[src/rtl/fir_pkg.sv]
// Shared definitions for the FIR output stage and the MAC chain that feeds it.
package fir_pkg;

  // Widths shared with the MAC tap instantiation.
  localparam int ACC_W_DEF = 24;
  localparam int OUT_W_DEF = 12;
  localparam int SHIFT_DEF = 11;

  // Dropped-result counter type and its saturation value.
  typedef logic [7:0] drop_cnt_t;
  localparam drop_cnt_t DROP_CNT_MAX = 8'hFF;

  // Largest representable signed sample of the given width.
  function automatic int sat_max(input int out_w);
    return (1 << (out_w - 1)) - 1;
  endfunction

  // Most negative representable signed sample of the given width.
  function automatic int sat_min(input int out_w);
    return -(1 << (out_w - 1));
  endfunction

endpackage

[src/rtl/fir_out_fifo.sv]
// Synchronous first-word-fall-through FIFO with occupancy count.
// A write while full is accepted only if a read happens in the same cycle.
module fir_out_fifo import fir_pkg::*; #(
  parameter int W     = 12,
  parameter int DEPTH = 4
) (
  input  logic         clock,
  input  logic         reset,
  input  logic         wr_en_i,
  input  logic [W-1:0] wr_data_i,
  input  logic         rd_en_i,
  output logic [W-1:0] rd_data_o,
  output logic         full_o,
  output logic         empty_o
);

  localparam int AW = $clog2(DEPTH);

  logic [W-1:0]  mem_q [DEPTH];
  logic [AW-1:0] wr_ptr_q, wr_ptr_d;
  logic [AW-1:0] rd_ptr_q, rd_ptr_d;
  logic [AW:0]   cnt_q, cnt_d;
  logic          do_wr, do_rd;

  assign full_o    = (cnt_q == (AW + 1)'(DEPTH));
  assign empty_o   = (cnt_q == '0);
  assign do_rd     = rd_en_i && !empty_o;
  assign do_wr     = wr_en_i && (!full_o || do_rd);
  assign rd_data_o = mem_q[rd_ptr_q];

  // Next pointers and occupancy; pointers wrap naturally modulo DEPTH.
  // NOTE: every always_comb output gets a default first so no latch is inferred.
  always_comb begin
    wr_ptr_d = wr_ptr_q;
    rd_ptr_d = rd_ptr_q;
    cnt_d    = cnt_q;
    if (do_wr) wr_ptr_d = wr_ptr_q + AW'(1);
    if (do_rd) rd_ptr_d = rd_ptr_q + AW'(1);
    case ({do_wr, do_rd})
      2'b10:   cnt_d = cnt_q + (AW + 1)'(1);
      2'b01:   cnt_d = cnt_q - (AW + 1)'(1);
      default: cnt_d = cnt_q;
    endcase
  end

  // Pointer and count registers.
  // NOTE: sequential state uses non-blocking assignments; reset is asynchronous.
  always_ff @(posedge clock or posedge reset) begin
    if (reset) begin
      wr_ptr_q <= '0;
      rd_ptr_q <= '0;
      cnt_q    <= '0;
    end else begin
      wr_ptr_q <= wr_ptr_d;
      rd_ptr_q <= rd_ptr_d;
      cnt_q    <= cnt_d;
    end
  end

  // Storage array.
  // NOTE: storage is not reset; stale contents are unreachable while the count is zero.
  always_ff @(posedge clock) begin
    if (do_wr) mem_q[wr_ptr_q] <= wr_data_i;
  end

endmodule

[src/rtl/fir_output_stage.sv]
// Terminal stage of the FIR chain: aligns valid with the last tap sum,
// rounds half-up, shifts, saturates, buffers results in a FWFT FIFO and
// keeps sticky saturation/overflow status plus a saturating drop counter.
module fir_output_stage import fir_pkg::*; #(
  parameter int ACC_W      = ACC_W_DEF,
  parameter int OUT_W      = OUT_W_DEF,
  parameter int SHIFT      = SHIFT_DEF,
  parameter int VALID_DLY  = 16,
  parameter int FIFO_DEPTH = 4
) (
  input  logic             clock,
  input  logic             reset,
  input  logic             in_valid,
  input  logic [ACC_W-1:0] acc_in,
  output logic [OUT_W-1:0] out_data,
  output logic             out_valid,
  input  logic             out_ready,
  input  logic             clear_flags,
  output logic             sat_flag,
  output logic             ovf_flag,
  output drop_cnt_t        drop_cnt
);

  // One guard bit above the accumulator keeps the rounding add from wrapping.
  localparam int RW = ACC_W + 1;
  localparam logic signed [RW-1:0] RND_C  = RW'(1) << (SHIFT - 1);
  localparam logic signed [RW-1:0] SAT_HI = RW'(sat_max(OUT_W));
  localparam logic signed [RW-1:0] SAT_LO = RW'(sat_min(OUT_W));
  localparam logic [OUT_W-1:0]     OUT_HI = SAT_HI[OUT_W-1:0];
  localparam logic [OUT_W-1:0]     OUT_LO = SAT_LO[OUT_W-1:0];

  logic [VALID_DLY-1:0]  vdly_q;
  logic                  acc_qual;
  logic signed [RW-1:0]  rnd_q, rnd_d;
  logic                  r_vld_q;
  logic signed [RW-1:0]  shr;
  logic                  clamp;
  logic [OUT_W-1:0]      s_data_q, s_data_d;
  logic                  s_vld_q;
  logic                  fifo_full, fifo_empty;
  logic [OUT_W-1:0]      fifo_head;
  logic                  pop, drop;
  logic                  sat_q, sat_d;
  logic                  ovf_q, ovf_d;
  drop_cnt_t             drop_q, drop_d;

  // Valid delay line: in_valid reaches acc_qual when its sum reaches acc_in.
  generate
    if (VALID_DLY == 1) begin : g_dly1
      always_ff @(posedge clock or posedge reset) begin
        if (reset) vdly_q <= '0;
        else       vdly_q <= in_valid;
      end
    end else begin : g_dlyn
      always_ff @(posedge clock or posedge reset) begin
        if (reset) vdly_q <= '0;
        else       vdly_q <= {vdly_q[VALID_DLY-2:0], in_valid};
      end
    end
  endgenerate

  assign acc_qual = vdly_q[VALID_DLY-1];

  // Stage R: sign-extend and add half an output LSB (round half toward +inf).
  assign rnd_d = $signed({acc_in[ACC_W-1], acc_in}) + RND_C;

  // Stage R register; data only loads on a qualified sum.
  always_ff @(posedge clock or posedge reset) begin
    if (reset) begin
      rnd_q   <= '0;
      r_vld_q <= 1'b0;
    end else begin
      r_vld_q <= acc_qual;
      if (acc_qual) rnd_q <= rnd_d;
    end
  end

  // Stage S logic: drop fractional bits, clamp to the output range.
  always_comb begin
    shr      = rnd_q >>> SHIFT;
    clamp    = 1'b0;
    s_data_d = shr[OUT_W-1:0];
    if (shr > SAT_HI) begin
      s_data_d = OUT_HI;
      clamp    = 1'b1;
    end else if (shr < SAT_LO) begin
      s_data_d = OUT_LO;
      clamp    = 1'b1;
    end
  end

  // Stage S register; its valid drives the FIFO write.
  always_ff @(posedge clock or posedge reset) begin
    if (reset) begin
      s_data_q <= '0;
      s_vld_q  <= 1'b0;
    end else begin
      s_vld_q <= r_vld_q;
      if (r_vld_q) s_data_q <= s_data_d;
    end
  end

  fir_out_fifo #(
    .W     (OUT_W),
    .DEPTH (FIFO_DEPTH)
  ) u_fifo (
    .clock     (clock),
    .reset     (reset),
    .wr_en_i   (s_vld_q),
    .wr_data_i (s_data_q),
    .rd_en_i   (pop),
    .rd_data_o (fifo_head),
    .full_o    (fifo_full),
    .empty_o   (fifo_empty)
  );

  assign out_valid = !fifo_empty;
  assign out_data  = fifo_empty ? '0 : fifo_head;
  assign pop       = out_valid && out_ready;
  // A full FIFO only loses the result when nothing leaves in the same cycle.
  assign drop      = s_vld_q && fifo_full && !pop;

  // Sticky status next-state; a coincident set event overrides clear_flags.
  always_comb begin
    sat_d  = sat_q;
    ovf_d  = ovf_q;
    drop_d = drop_q;
    if (clear_flags) begin
      sat_d  = 1'b0;
      ovf_d  = 1'b0;
      drop_d = '0;
    end
    if (r_vld_q && clamp) sat_d = 1'b1;
    if (drop) begin
      ovf_d = 1'b1;
      if (drop_d != DROP_CNT_MAX) drop_d = drop_d + drop_cnt_t'(1);
    end
  end

  // Sticky status registers.
  always_ff @(posedge clock or posedge reset) begin
    if (reset) begin
      sat_q  <= 1'b0;
      ovf_q  <= 1'b0;
      drop_q <= '0;
    end else begin
      sat_q  <= sat_d;
      ovf_q  <= ovf_d;
      drop_q <= drop_d;
    end
  end

  assign sat_flag = sat_q;
  assign ovf_flag = ovf_q;
  assign drop_cnt = drop_q;

endmodule

[config.mk]
export PLATFORM = asap7
export DESIGN_NAME = fir_output_stage
export DESIGN_NICKNAME = d
export VERILOG_FILES = /design/src/rtl/fir_pkg.sv /design/src/rtl/fir_out_fifo.sv /design/src/rtl/fir_output_stage.sv
export SDC_FILE = /design/constraint.sdc
export NUM_CORES = 1
export LEC_CHECK = 0
export ABC_AREA = 1
export BUFFER_PORTS_ARGS = -buffer_cell BUFx2_ASAP7_75t_R
export CORE_UTILIZATION = 61
export CORNER = BC
export CTS_BUF_LIST = BUFx8_ASAP7_75t_R
export CTS_CLUSTER_DIAMETER = 25
export DETAILED_ROUTE_END_ITERATION = 16
export PLACE_DENSITY = 0.83
export SYNTH_ARGS = -nofsm -noshare
export SYNTH_HDL_FRONTEND = slang
export SYNTH_SLANG_ARGS = --single-unit
[constraint.sdc]
# times in ps, capacitances in fF
create_clock -name clock -period 240 [get_ports clock]
set_clock_uncertainty 10 [all_clocks]
set_input_delay 0 -clock clock [delete_from_list [all_inputs] [get_ports clock]]
set_output_delay 0 -clock clock [all_outputs]
set_load 2 [all_outputs]
# Word level (Yosys, flattened, before mapping)
# Memory sizes are Yosys's and may differ from the RTL's.
# Index checks and enable logic that the tools add are counted.
[op_classes] order_cmp=2 n_reduce_logical=14 mux=14 n_addsub=6 eq_ne=4
[op_table] cell="$mux 12" count=3
[op_table] cell="$add 24x12->25 const B" count=1
[op_table] cell="$mux 8" count=3
[op_table] cell="$gt 14x12->1 const B" count=1
[op_table] cell="$lt 14x12->1 const B" count=1
[op_table] cell="$add 8x1->8 const B" count=1
[op_table] cell="$ne 8x8->1 const B" count=1
[op_table] cell="$mux 1" count=7
[op_table] cell="$logic_and 1x1->1" count=6
[op_table] cell="$pmux 3 s2" count=1
[op_table] cell="$reduce_bool 2->1" count=3
[op_table] cell="$add 2x1->2 const B" count=2
[op_table] cell="$add 3x1->3 const B" count=1
[op_table] cell="$eq 3x3->1 const B" count=1
[op_table] cell="$logic_not 1->1" count=3
[op_table] cell="$logic_not 3->1" count=1
[op_table] cell="$sub 3x1->3 const B" count=1
[op_table] cell="$eq 2x1->1 const B" count=1
[op_table] cell="$eq 2x2->1 const B" count=1
[op_table] cell="$logic_or 1x1->1" count=1
[totals] mem_bits_rw=48 out_inout_bits=23 reg_bits=72 in_bits=29 elab_cells=52 n_memories=1
[mem_list] name="u_fifo.mem_q" words=4 word_bits=12 rd=1 rd_ports_with_merged_regs=0 wr=1 line="fir_out_fifo.sv:19" text="logic [W-1:0] mem_q [DEPTH];"

# Logic depth before layout (Yosys ltp)
# Gate-level depths: netlist of run 1.
[depth] word_depth=8 mapped_depth=9 depth_no_buf=8

# Hierarchy
# Synthesis of run 1 repeated with hierarchy kept, for this count alone.
[hier_totals] hier_cells=528 area_unflattened_um2=75.685
[modules_own_cells] mod="fir_output_stage" cells_each=259 n_inst=1 area_each_um2=38.797 seq_area_each_um2=20.470
[modules_own_cells] mod="fir_out_fifo" cells_each=269 n_inst=1 area_each_um2=36.887 seq_area_each_um2=16.650

# Least setup slack after synthesis of run 1
# OpenSTA, ideal clock, no wires.
[synth_timing] path_kind="reg2reg" from="register u_fifo.cnt_q[0]" to="register drop_q[2], in the netlist drop_cnt[2]" arrival_ps=182.0 t_required_ps=215.3 setup_ps=14.7 period_less_slack_ps=206.6 setup_slack_ps=33.4 n_path_buf=0 stages_incl_launch_ff=8 cell_sequence="DFFASRHQNx1 > NAND2x2 > NOR2x2 > NAND2x1 > NOR2x1 > NAND2x1 > NOR2x1 > XOR2x2"
[synth_between] elab_chain_len=6 word_cells_on_any_way=8 cone_classes="eq/ne (1); mux (1); reduce/logical (6)"
[synth_rtl] element="start: declaration" line="fir_out_fifo.sv:22" text="logic [AW:0] cnt_q, cnt_d;"
[synth_rtl] element="start signal: assignment" line="fir_out_fifo.sv:56" text="cnt_q <= cnt_d;"
[synth_rtl] element="$logic_not 3->1" line="fir_out_fifo.sv:26" text="assign empty_o = (cnt_q == '0);"
[synth_rtl] element="$logic_not 1->1" line="fir_output_stage.sv:117" text="assign out_valid = !fifo_empty;"
[synth_rtl] element="$logic_and 1x1->1" line="fir_output_stage.sv:119" text="assign pop = out_valid && out_ready;"
[synth_rtl] element="$logic_not 1->1" line="fir_output_stage.sv:121" text="assign drop = s_vld_q && fifo_full && !pop;"
[synth_rtl] element="$logic_and 1x1->1 *" line="fir_output_stage.sv:121"
[synth_rtl] element="$mux 8 *" line="fir_output_stage.sv:134" text="if (drop) begin"
[synth_rtl] element="net drop_d[2]" line="fir_output_stage.sv:45" text="drop_cnt_t drop_q, drop_d;"
[synth_rtl] element="end signal: assignment" line="fir_output_stage.sv:149" text="drop_q <= drop_d;"
[synth_rtl] element="end: declaration" line="fir_output_stage.sv:45"
# The timed path passes the listed nets; every way through them passes the cells marked *.
# A chain may end at the register's enable or synchronous reset.

# Worst setup path in the final report of run 1
[layout_timing] from="register u_fifo.cnt_q[0]" to="output out_data[2]"
[layout_between] elab_chain_len=2
[layout_rtl] element="$logic_not 3->1" line="fir_out_fifo.sv:26"
[layout_rtl] element="$mux 12" line="fir_output_stage.sv:118" text="assign out_data = fifo_empty ? '0 : fifo_head;"
[layout_rtl] element="end: declaration" line="fir_output_stage.sv:15" text="output logic [OUT_W-1:0] out_data,"
# Every way passes these cells.

==> results of run 1 <==
[cell usage in the layout (no fill, tap or decap), types with 11 or more instances in the layout]
master	n
NAND2x1	57
XOR2x2	11
AO22x1	12
BUFx2	113
DFFHQNx1	48
TIEHIx1	61
AOI21x1	17
NOR2x1	53
OAI21x1	33
INVx1	65
DFFASRHQNx1	61
AO21x2	16
AO21x1	69
[cells by family (layout without fill, tap and decap cells)]
group           count (synthesis)  count (layout)  share of synthesized area
buf+inv                        89             204                     0.0704
xor+xnor                       11              11                     0.0239
flops                         109             109                      0.502
simple gates                  141             141                      0.177
other cells                     1              61                   0.000591
compound gates                160             160                      0.226
[metrics by stage]
stage / util / hold WS, ps
after floorplan: - / -20.0
after CTS: 0.745 / 1.20
after global routing: 0.745 / 2.50
after global placement: 0.680 / -8.88
final: 0.745 / 0.987
after detailed placement: 0.680 / -8.90
[cell type report]
cell class,count,area share
tie cells,61,0.0302
well taps,80,0.0264
repair buffers,122,0.104
clock inverters,6,0.00810
clock buffers,10,0.0198
multi-input cells,312,0.358
inverters,66,0.0329
flip-flops and latches,109,0.421
[registers in the layout (all words and copies together) (netlist names)]
signal	count
u_fifo.wr_ptr_q	2
ovf_flag	1
s_vld_q	1
r_vld_q	1
u_fifo.cnt_q	3
drop_cnt	8
s_data_q	12
sat_flag	1
u_fifo.mem_q	48
rnd_q	14
u_fifo.rd_ptr_q	2
vdly_q	16
[synthesized netlist by cell type, drive strengths merged]
master | instances | area [um^2]
AND2 | 6 | 0.525
AND3 | 10 | 0.875
AO21 | 85 | 7.67
AO22 | 12 | 1.57
AOI21 | 17 | 1.98
BUF | 23 | 2.30
DFFASRHQN | 61 | 23.1
DFFHQN | 48 | 14.0
INV | 66 | 2.90
NAND2 | 59 | 5.28
NAND3 | 4 | 0.642
NOR2 | 57 | 5.22
NOR3 | 1 | 0.160
OA21 | 5 | 0.510
OAI21 | 33 | 3.85
OAI22 | 8 | 1.17
OR2 | 3 | 0.262
OR5 | 1 | 0.117
TIEHI | 1 | 0.0437
XOR2 | 11 | 1.76
[worst max path at each step]
stage	start	end	slack, ps	cells after the start
2_1_floorplan	u_fifo.cnt_q[0]$_DFFE_PP0P_	drop_cnt[2]$_DFF_PP0_	33	7
3_3_place_gp	u_fifo.cnt_q[2]$_DFFE_PP0P_	u_fifo.mem_q[1][3]$_DFFE_PP_	32	8
3_5_place_dp	u_fifo.cnt_q[2]$_DFFE_PP0P_	u_fifo.mem_q[1][8]$_DFFE_PP_	28	8
4_1_cts	u_fifo.cnt_q[0]$_DFFE_PP0P_	out_data[2]	18	4
5_1_grt	u_fifo.cnt_q[0]$_DFFE_PP0P_	out_data[2]	10	4
6_report	u_fifo.cnt_q[0]$_DFFE_PP0P_	out_data[2]	18	4
[per-layer routing]
layer	vias up	track usage	wire (um)
M5	0	0.0257	30
M7	-	0	0
M3	215	0.195	628
M1	1923	-	-
M6	0	0	0
M2	2656	0.200	446
M4	33	0.0275	91
[worst min-delay path: cells and delay by family]
kind                   cells  cell delay, ps
AO/OA/AOI/OAI              1               8
buffers and inverters      3              27
AND/OR/NAND/NOR            3              31
[report_power, final]
group	internal, mW	switching (mW)
Clock	0.204	0.244
Sequential	0.914	0.131
Combinational	0.514	0.554
==> key figures, run 1 <==
Route
  • Antenna Nets Post-Route: 0
  • Wirelength per Cell: 1.56 um
  • DRC Markers: 0
  • Routed WL: 1200 um
  • DRT iter0 DRCs: 84
  • DR pass1 iterations: 3
  • Vias per std cell: 6.30
  • Via count: 4827

Hold path
  • Hold Path Stages: 7
  • WHS Endpoint: drop_cnt[4]$_DFF_PP0_
  • Hold_sp: out_ready
  • Tightest Hold Check Type: input port to flop

Critical path
  • Critical Path AT: 212 ps
  • Req. time, crit path: 230 ps
  • Largest fanout on the critical path: 13
  • Crit Path Class: flop to output pin
  • RR Endpoint: u_fifo.mem_q[3][4]$_DFFE_PP_
  • Crit-path cells: NAND2x2 > NOR2x1 > AOI21x1 > BUFx2
  • Worst Setup Start Kind: flop
  • Buf/Inv on CP: 1
  • Worst R2R Start: u_fifo.cnt_q[2]$_DFFE_PP0P_
  • CP top delay family: simple AND/OR/NAND/NOR gates
  • R2R depth: 8
  • Cell at the slowest stage of the critical path: NOR2x1
  • CP peak stage delay: 51 ps
  • Setup crit end kind: output pin
  • R2r setup slk: 27 ps

Floorplanning
  • Core box area: 118 um^2
  • Die H: 13.0 um
  • Die Width: between 10 and 15 um
  • Top Ports: 52
  • Rows: 40
  • Starting Density: 0.625
  • Die ar.: ~170 um^2

STA
  • Max-slew violation count: 0
  • Tightest Pin Transition: approximately 140 ps
  • Setup-failing EPs final: 0
  • Slew HR: 0.575
  • Fin Setup TNS: 0 ps
  • Fin crit share: 0.927
  • RSZ-0062 raised after global routing: false
  • Final Hold Viols: 0
  • Peak Freq: about 4500 MHz
  • Period minus WS final: approximately 220 ps
  • Final WS setup: 17.6 ps

GRT
  • First-pass GRT wire length: 2030 um
  • Vias in the first global route: ~4700
  • Largest net degree at the start of global routing: 62
  • GRT Residual Overflow: 0
  • GRT Util Overall: 0.0915

Place
  • Detail Placement HPWL: 789 um
  • PortBufs: 41
  • DP Area: 80.5 um^2
  • Routability Congestion: 0.565
  • Worst slack, placed: 27.5 ps
  • Placed cells: 678

Final layout
  • Fill count: 547
  • Area Growth Syn to Fin: 19.3%
  • Share of layout cells above drive strength 1: 0.271
  • N_diodes: 0
  • Area taken by multi-input logic gates: 31.6 um^2
  • Layout Cells excl Fill: 766
  • FF+latch area: 37.1 um^2
  • Fin area: 88.2 um^2
  • Final nets: 710

Synthesis
  • Syn Inst Count: 511
  • Syn Area/Cell: 0.145 um^2
  • Synth Cell Area: 74.0 um^2
  • Yosys reg bits: 109
  • YS warnings: 1
  • Netlist cell types: 27
  • Sequential area share after synthesis: 0.502

Run status
  • Status: complete, no violations

Pwr
  • PwrDens: 29000 nW/um^2
  • Leakage Power: 42.9 nW
  • VDD IR max: 16.9 mV
  • Pwr Total: 2.56 mW

Clock network
  • Clock latency on the worst-skew pair: 43 ps
  • Post-CTS setup buffers: 0
  • Cts bufs inserted: 9
  • Root buffer cell: BUFx8
  • CTS tree: done
  • CTS H-Tree Depth: 3
  • PostCTS Resize Cnt: 0
  • Clock sink count: roughly 110
  • Clock Tree Buf Depth: 2
  • Reg clk slew, reported paths: 15 ps
  • CTS hold repair buffers: 72

Job
  • Max_cap viols: 0
Note: power is estimated with default switching activity, not from simulation.
==> run 2, diff against run 1 <==
--- a/config.mk
+++ b/config.mk
@@ -7,12 +7,13 @@
 export LEC_CHECK = 0
 export ABC_AREA = 1
 export BUFFER_PORTS_ARGS = -buffer_cell BUFx2_ASAP7_75t_R
-export CORE_UTILIZATION = 61
+export CORE_UTILIZATION = 55
 export CORNER = BC
 export CTS_BUF_LIST = BUFx8_ASAP7_75t_R
 export CTS_CLUSTER_DIAMETER = 25
 export DETAILED_ROUTE_END_ITERATION = 16
-export PLACE_DENSITY = 0.83
+export HOLD_SLACK_MARGIN = 10.0
+export PLACE_DENSITY = 0.79
 export SYNTH_ARGS = -nofsm -noshare
 export SYNTH_HDL_FRONTEND = slang
 export SYNTH_SLANG_ARGS = --single-unit
==> constraint.sdc (replaced) <==
# times in ps, capacitances in fF
create_clock -name clock -period 191 [get_ports clock]
set_clock_uncertainty 10 [all_clocks]
set_input_delay 0 -clock clock [delete_from_list [all_inputs] [get_ports clock]]
set_output_delay 0 -clock clock [all_outputs]
set_load 2 [all_outputs]
==> key figures, run 2 (synthesized netlist as in run 1, its figures left out) <==
Final layout
  • Area Growth Syn to Fin: 26.3%
  • Most frequent cells in the layout: 118 x BUFx2, 69 x AO21x1, 65 x INVx1
  • Regs by FF count: u_fifo.mem_q x48, vdly_q x16, rnd_q x14
  • Final nets: 760 (+7.0%)
  • Number of flip-flops in the largest register: 48 (unchanged)
  • N_diodes: 0 (unchanged)
  • Most common cell after layout, fill and taps aside: BUFx2
  • Register name with the most flops: u_fifo.mem_q
  • Share of layout cells above drive strength 1: 0.327 (+0.0563)
  • Fill count: 630 (+15%)
  • Fin area: 93.4 um^2 (+5.9%)
  • Post-Route Utilization: 0.713 (-0.0326)

Route
  • DRT iter0 DRCs: 167 (+99%)
  • DRC Markers: 0 (unchanged)
  • M3 wire length: 657 um (+4.6%)
  • Routed length on M2: 476 um (+6.7%)
  • Wirelength per Cell: 1.54 um (-1.4%)
  • Via count: 5017 (+3.9%)
  • DR pass1 iterations: 6 (+3)
  • Vias per std cell: 6.12 (-2.9%)
  • Antenna Nets Post-Route: 0 (unchanged)
  • M4 wire length: 93 um (+2.2%)
  • Routed WL: 1260 um (+5.6%)

Pwr
  • Comb power frac: 0.456 (+0.039)
  • VDD IR max: 12.5 mV (-26%)
  • PwrDens: 36500 nW/um^2 (+26%)
  • Pwr Total: 3.41 mW (+33%)
  • Leakage Power: 47.8 nW (+12%)
  • Psw: 1.20 mW (+29%)
  • Sequential power share: 0.387 (-0.021)
  • Sw frac: 0.352 (-0.0111)
  • Pint: 2.21 mW (+35%)
  • Clk network pwr share: 0.158 (-0.017)

GRT
  • GRT Util Overall: 0.0894 (-0.00217)
  • First-pass GRT wire length: 2130 um (+4.7%)
  • Vias in the first global route: 4736 (+1.3%)
  • Largest net degree at the start of global routing: 46 (-26%)
  • GRT Residual Overflow: 0 (unchanged)

Place
  • Detail Placement HPWL: 829 um (+5.1%)
  • PortBufs: 41 (unchanged)
  • DP Area: 82.6 um^2 (+2.6%)
  • Worst slack, placed: 3.09 ps (-24.4 ps)
  • Routability Congestion: 0.543 (-3.9%)

Critical path
  • Buf/Inv on CP: 2 (+1)
  • Critical Path AT: 182 ps (-30 ps)
  • Worst R2R Start: u_fifo.cnt_q[0]$_DFFE_PP0P_
  • Crit-path cells: BUFx6f > AO21x1 > AO21x1 > AOI21x1 > BUFx3
  • Crit Path Class: flop to output pin
  • Worst Setup Start Kind: flop
  • Setup crit end kind: output pin
  • CP top delay family: flip-flops
  • R2r setup slk: 2 ps (-24 ps)
  • Largest fanout on the critical path: 24 (+11)
  • Cell at the slowest stage of the critical path: DFFASRHQNx1
  • Most frequent CP cell: AO21x1
  • RR Endpoint: u_fifo.mem_q[2][4]$_DFFE_PP_
  • R2R depth: 7 (-1)
  • CP peak stage delay: 49 ps (-2 ps)
  • Req. time, crit path: 181 ps (-49 ps)

STA
  • Setup-failing EPs final: 2 (+2)
  • Tightest Pin Transition: 147 ps (+11.0 ps)
  • Fin crit share: 1.01
  • Peak Freq: 5200 MHz
  • Max-slew violation count: 0 (unchanged)
  • Final Hold Viols: 0 (unchanged)
  • Final WS setup: -1.24 ps (-18.9 ps)
  • Period minus WS final: a little under 200 ps
  • RSZ-0062 raised after global routing: true
  • Fin Setup TNS: -2.05 ps (-2.05 ps)
  • Slew HR: 0.541 (-0.0344)

Floorplanning
  • Top Ports: 52 (unchanged)
  • Starting Density: 0.564 (-0.0603)
  • Die H: 13.6 um (+4.5%)
  • Die Width: 13.6 um (+4.5%)
  • Core box area: 131 um^2 (+11%)
  • Die ar.: 185 um^2 (+9.2%)
  • Rows: 42 (+5.0%)

Hold path
  • Hold_sp: acc_in[11]
  • Tightest Hold Check Type: input port to flop
  • Hold Path Stages: 6 (-1)
  • WHS Endpoint: rnd_q[11]$_DFFE_PP0P_

Clock network
  • CTS tree: done
  • Cts bufs inserted: 9 (unchanged)
  • Clock latency on the worst-skew pair: 43 ps (about the same)
  • Clock Tree Buf Depth: 2 (unchanged)
  • Clock sink count: 109 (unchanged)
  • Reg clk slew, reported paths: 15 ps (about the same)
  • CTS H-Tree Depth: 3 (unchanged)
  • Root buffer cell: BUFx8

Job
  • Max_cap viols: 0 (unchanged)

Run status
  • Failing checks: setup timing
  • Status: complete, but fails checks
-- run 2: changes by cell type in the layout (fill, tap and decap cells not counted), sizes merged --
cell,previous run,this run
INV,71,72
BUF,132,182
CKINVDC,1,0
-- run 2: power by group through the flow --
stage / combinational, mW / clock, mW / sequential [mW]
2_1_floorplan: 1.12 / 0 / 1.34
3_3_place_gp: 1.34 / 0 / 1.33
3_5_place_dp: 1.36 / 0 / 1.34
4_1_cts: 1.53 / 0.539 / 1.32
5_1_grt: 1.63 / 0.563 / 1.33
6_report: 1.55 / 0.537 / 1.32
-- run 2: how the worst max path moves through the flow --
| stage | startpoint | to | slack, ps | cells after the start |
|---|---|---|---|---|
| floorplan | u_fifo.cnt_q[0]$_DFFE_PP0P_ | u_fifo.mem_q[1][3]$_DFFE_PP_ | -13 | 8 |
| global placement | u_fifo.cnt_q[1]$_DFFE_PP0P_ | u_fifo.cnt_q[0]$_DFFE_PP0P_ | 6 | 6 |
| detailed placement | u_fifo.cnt_q[1]$_DFFE_PP0P_ | drop_cnt[2]$_DFF_PP0_ | 3 | 7 |
| CTS | u_fifo.cnt_q[0]$_DFFE_PP0P_ | out_data[5] | -0.6 | 6 |
| global route | u_fifo.rd_ptr_q[1]$_DFFE_PP0P_ | out_data[2] | -7 | 6 |
| finish | u_fifo.rd_ptr_q[1]$_DFFE_PP0P_ | out_data[7] | -1 | 5 |
-- run 2: stage by stage --
step	cells	hold WS, ps
floorplan	571	-20.0
finish	820	13.0
detailed placement	701	-8.80
CTS	813	11.8
global route	820	12.0
global placement	701	-8.94
-- run 2: repair_timing --
item                                    4_1_cts  5_1_grt
hold buffers                                 89        0
pin swaps                                     3       13
setup buffers                                 5        7
endpoints found under the setup margin       13       30
endpoints found under the hold margin        91        0
cloned                                        2        0
gates resized for setup                      29        4
-- run 2: cell type report --
| class | instances | area, um^2 | share of cell area |
|---|---|---|---|
| clock buffer | 10 | 1.75 | 0.0187 |
| timing repair buffer | 172 | 14.2 | 0.152 |
| sequential | 109 | 37.1 | 0.398 |
| tap | 84 | 2.45 | 0.0262 |
| clock inverter | 6 | 0.379 | 0.00406 |
| multi-input combinational | 312 | 31.9 | 0.341 |
| tie | 61 | 2.67 | 0.0286 |
| inverter | 66 | 2.93 | 0.0314 |
-- run 2: routing by layer --
layer / vias up / global-route usage / part of all wire
M1: 2023 / - / -
M2: 2737 / 0.196 / 0.38
M3: 218 / 0.188 / 0.52
M4: 39 / 0.0261 / 0.074
M5: 0 / 0.0266 / 0.028
M6: 0 / 0 / 0
M7: - / 0 / 0
-- run 2: worst register-to-register path, stage by stage, from the launching register on --
cell,delay (ps)
DFFASRHQNx1,49
NAND2x2,18
NOR2x2,14
NOR2x2,15
AND3x1,22
BUFx10,22
NAND2x1,21
OAI21x1,7
==> run 3, diff against run 2 <==
--- a/config.mk
+++ b/config.mk
@@ -7,13 +7,13 @@
 export LEC_CHECK = 0
 export ABC_AREA = 1
 export BUFFER_PORTS_ARGS = -buffer_cell BUFx2_ASAP7_75t_R
-export CORE_UTILIZATION = 55
+export CORE_UTILIZATION = 45
 export CORNER = BC
 export CTS_BUF_LIST = BUFx8_ASAP7_75t_R
 export CTS_CLUSTER_DIAMETER = 25
 export DETAILED_ROUTE_END_ITERATION = 16
 export HOLD_SLACK_MARGIN = 10.0
-export PLACE_DENSITY = 0.79
+export PLACE_DENSITY = 0.65
 export SYNTH_ARGS = -nofsm -noshare
 export SYNTH_HDL_FRONTEND = slang
 export SYNTH_SLANG_ARGS = --single-unit
==> constraint.sdc (replaced) <==
# times in ps, capacitances in fF
create_clock -name clock -period 190 [get_ports clock]
set_clock_uncertainty 10 [all_clocks]
set_input_delay 0 -clock clock [delete_from_list [all_inputs] [get_ports clock]]
set_output_delay 0 -clock clock [all_outputs]
set_load 2 [all_outputs]
==> key figures, run 3 (synthesized netlist as in run 1, its figures left out) <==
Run status
  • Status: complete, but fails checks
  • Failing checks: setup timing

STA
  • Peak Freq: ~5000 MHz
  • Period minus WS final: 198 ps
  • Tightest Pin Transition: 51.2 ps (-95.7 ps)
  • Final Hold Viols: 0 (unchanged)
  • Fin crit share: 1.04
  • Final WS setup: -7.58 ps (-6.34 ps)
  • Slew HR: 0.840 (+0.299)
  • Setup-failing EPs final: 44 (+42)
  • Hold Slack: 12.9 ps (-0.0280 ps)
  • RSZ-0062 raised after global routing: true
  • Max-slew violation count: 0 (unchanged)

Route
  • Wirelength per Cell: 1.56 um (+1.5%)
  • Vias per std cell: 5.96 (-2.6%)
  • Routed WL: 1320 um (+4.4%)
  • Via count: 5024 (+0.14%)
  • M4 wire length: 66 um (-29%)
  • DRC Markers: 0 (unchanged)
  • M3 wire length: 686 um (+4.4%)
  • Routed length on M2: 531 um (+12%)
  • Antenna Nets Post-Route: 0 (unchanged)
  • DRT iter0 DRCs: 58 (-65%)
  • DR pass1 iterations: 2 (-4)

Floorplanning
  • Die Width: 14.8 um (+9.0%)
  • Rows: 47 (+12%)
  • Die H: 14.8 um (+9.0%)
  • Top Ports: 52 (unchanged)
  • Starting Density: 0.457 (-0.107)
  • Core box area: 162 um^2 (+23%)
  • Die ar.: 220 um^2 (+19%)

Clock network
  • Root buffer cell: BUFx8
  • Clock sink count: 109 (unchanged)
  • Clock Tree Buf Depth: 2 (unchanged)
  • Cts bufs inserted: 9 (unchanged)
  • Reg clk slew, reported paths: 14 ps (about the same)
  • Clock latency on the worst-skew pair: 42 ps (about the same)
  • CTS H-Tree Depth: 3 (unchanged)
  • CTS tree: done

Final layout
  • Most frequent cells in the layout: 124 x BUFx2, 69 x AO21x1, 64 x INVx1
  • Fill count: 839 (+33%)
  • Most common cell after layout, fill and taps aside: BUFx2
  • Register name with the most flops: u_fifo.mem_q
  • Regs by FF count: u_fifo.mem_q x48, vdly_q x16, rnd_q x14
  • Area taken by multi-input logic gates: 34.2 um^2 (+7.3%)
  • FF+latch area: 37.1 um^2 (unchanged)
  • Final nets: 773 (+1.7%)
  • N_diodes: 0 (unchanged)
  • Area Growth Syn to Fin: 32.9%
  • Number of flip-flops in the largest register: 48 (unchanged)
  • Share of layout cells above drive strength 1: 0.391 (+0.0637)
  • Layout Cells excl Fill: 843 (+2.8%)
  • Fin area: 98.3 um^2 (+5.2%)

Critical path
  • Req. time, crit path: 220 ps (+39 ps)
  • Critical Path AT: 227 ps (+45 ps)
  • Largest fanout on the critical path: 8 (-67%)
  • Worst Setup Start Kind: flop
  • Crit Path Class: flop to flop
  • Setup crit end kind: flop
  • R2R depth: 9 (+2)

Pwr
  • VDD IR max: 10.1 mV (-19%)
  • PwrDens: 36800 nW/um^2 (+0.96%)
  • Leakage Power: 53.0 nW (+11%)

Job
  • Max_cap viols: 0 (unchanged)

Place
  • Placed cells: 716 (+2.1%)
  • DP Area: 83.4 um^2 (+0.90%)
  • PortBufs: 41 (unchanged)
  • Detail Placement HPWL: 870 um (+4.9%)
  • Worst slack, placed: 3.00 ps (-0.0910 ps)
  • Routability Congestion: 0.542 (-0.24%)

GRT
  • Vias in the first global route: 4656 (-1.7%)
  • GRT Util Overall: 0.0704 (-0.0190)
  • GRT Residual Overflow: 0 (unchanged)
  • First-pass GRT wire length: 2060 um (-3.3%)
  • Largest net degree at the start of global routing: 28 (-39%)

Hold path
  • Hold Path Stages: 8 (+2)
  • Tightest Hold Check Type: input port to flop
[run 3: timing repair]
item / CTS / global route
gates cloned: 1 / 7
resized for setup: 15 / 80
hold buffers: 89 / 0
setup buffers: 5 / 9
endpoints found under the setup margin: 13 / 66
pin swaps: 5 / 14
hold endpoints to repair: 91 / 0
[run 3: worst max-delay path, cell delays in order (launching register included)]
cell and delay, ps:
DFFASRHQNx1 50, NAND2x2 15, BUFx6f 14, NOR2x2 10
NOR2x2 16, NAND2x2 14, NOR2x2 16, BUFx6f 19
NOR2x1 8, AO21x2 18
[run 3: final timing paths]
check	start	end	slack [ps]
max in group asynchronous	reset	rnd_q[19]$_DFFE_PP0P_	104
max	u_fifo.cnt_q[1]$_DFFE_PP0P_	u_fifo.mem_q[1][7]$_DFFE_PP_	-8
min reg2reg	vdly_q[7]$_DFF_PP0_	vdly_q[8]$_DFF_PP0_	20
max reg2reg	u_fifo.cnt_q[1]$_DFFE_PP0P_	u_fifo.mem_q[1][7]$_DFFE_PP_	-8
min in group asynchronous	reset	s_data_q[11]$_DFFE_PP0P_	17
min	acc_in[15]	rnd_q[19]$_DFFE_PP0P_	13
[run 3: metal layers]
layer | GRT usage | vias up | part of all wire
M1 | - | 2049 | -
M2 | 0.162 | 2799 | 0.40
M3 | 0.140 | 140 | 0.52
M4 | 0.0183 | 36 | 0.050
M5 | 0.0251 | 0 | 0.026
M6 | 0 | 0 | 0
M7 | 0 | - | 0
[run 3: layout make-up]
class / count / area share
sequential: 109 / 0.378
multi-input combinational: 312 / 0.348
timing repair buffer: 185 / 0.166
inverter: 66 / 0.0300
tap: 94 / 0.0279
tie: 61 / 0.0272
clock buffer: 11 / 0.0196
clock inverter: 5 / 0.00341
[run 3: per-stage QoR]
stage	power [mW]	util	TNS, ps
2_1_floorplan	2.47	-	-591
3_5_place_dp	2.73	0.516	0
3_3_place_gp	2.71	0.516	0
6_report	3.62	0.608	-161
5_1_grt	3.73	0.608	-450
4_1_cts	3.39	0.576	-109
[run 3: power by group]
| group | switching (mW) | internal, mW | total, mW |
|---|---|---|---|
| clock network | 0.290 | 0.274 | 0.564 |
| logic | 0.822 | 0.895 | 1.72 |
| registers | 0.185 | 1.15 | 1.34 |
| total | 1.30 | 2.32 | 3.62 |
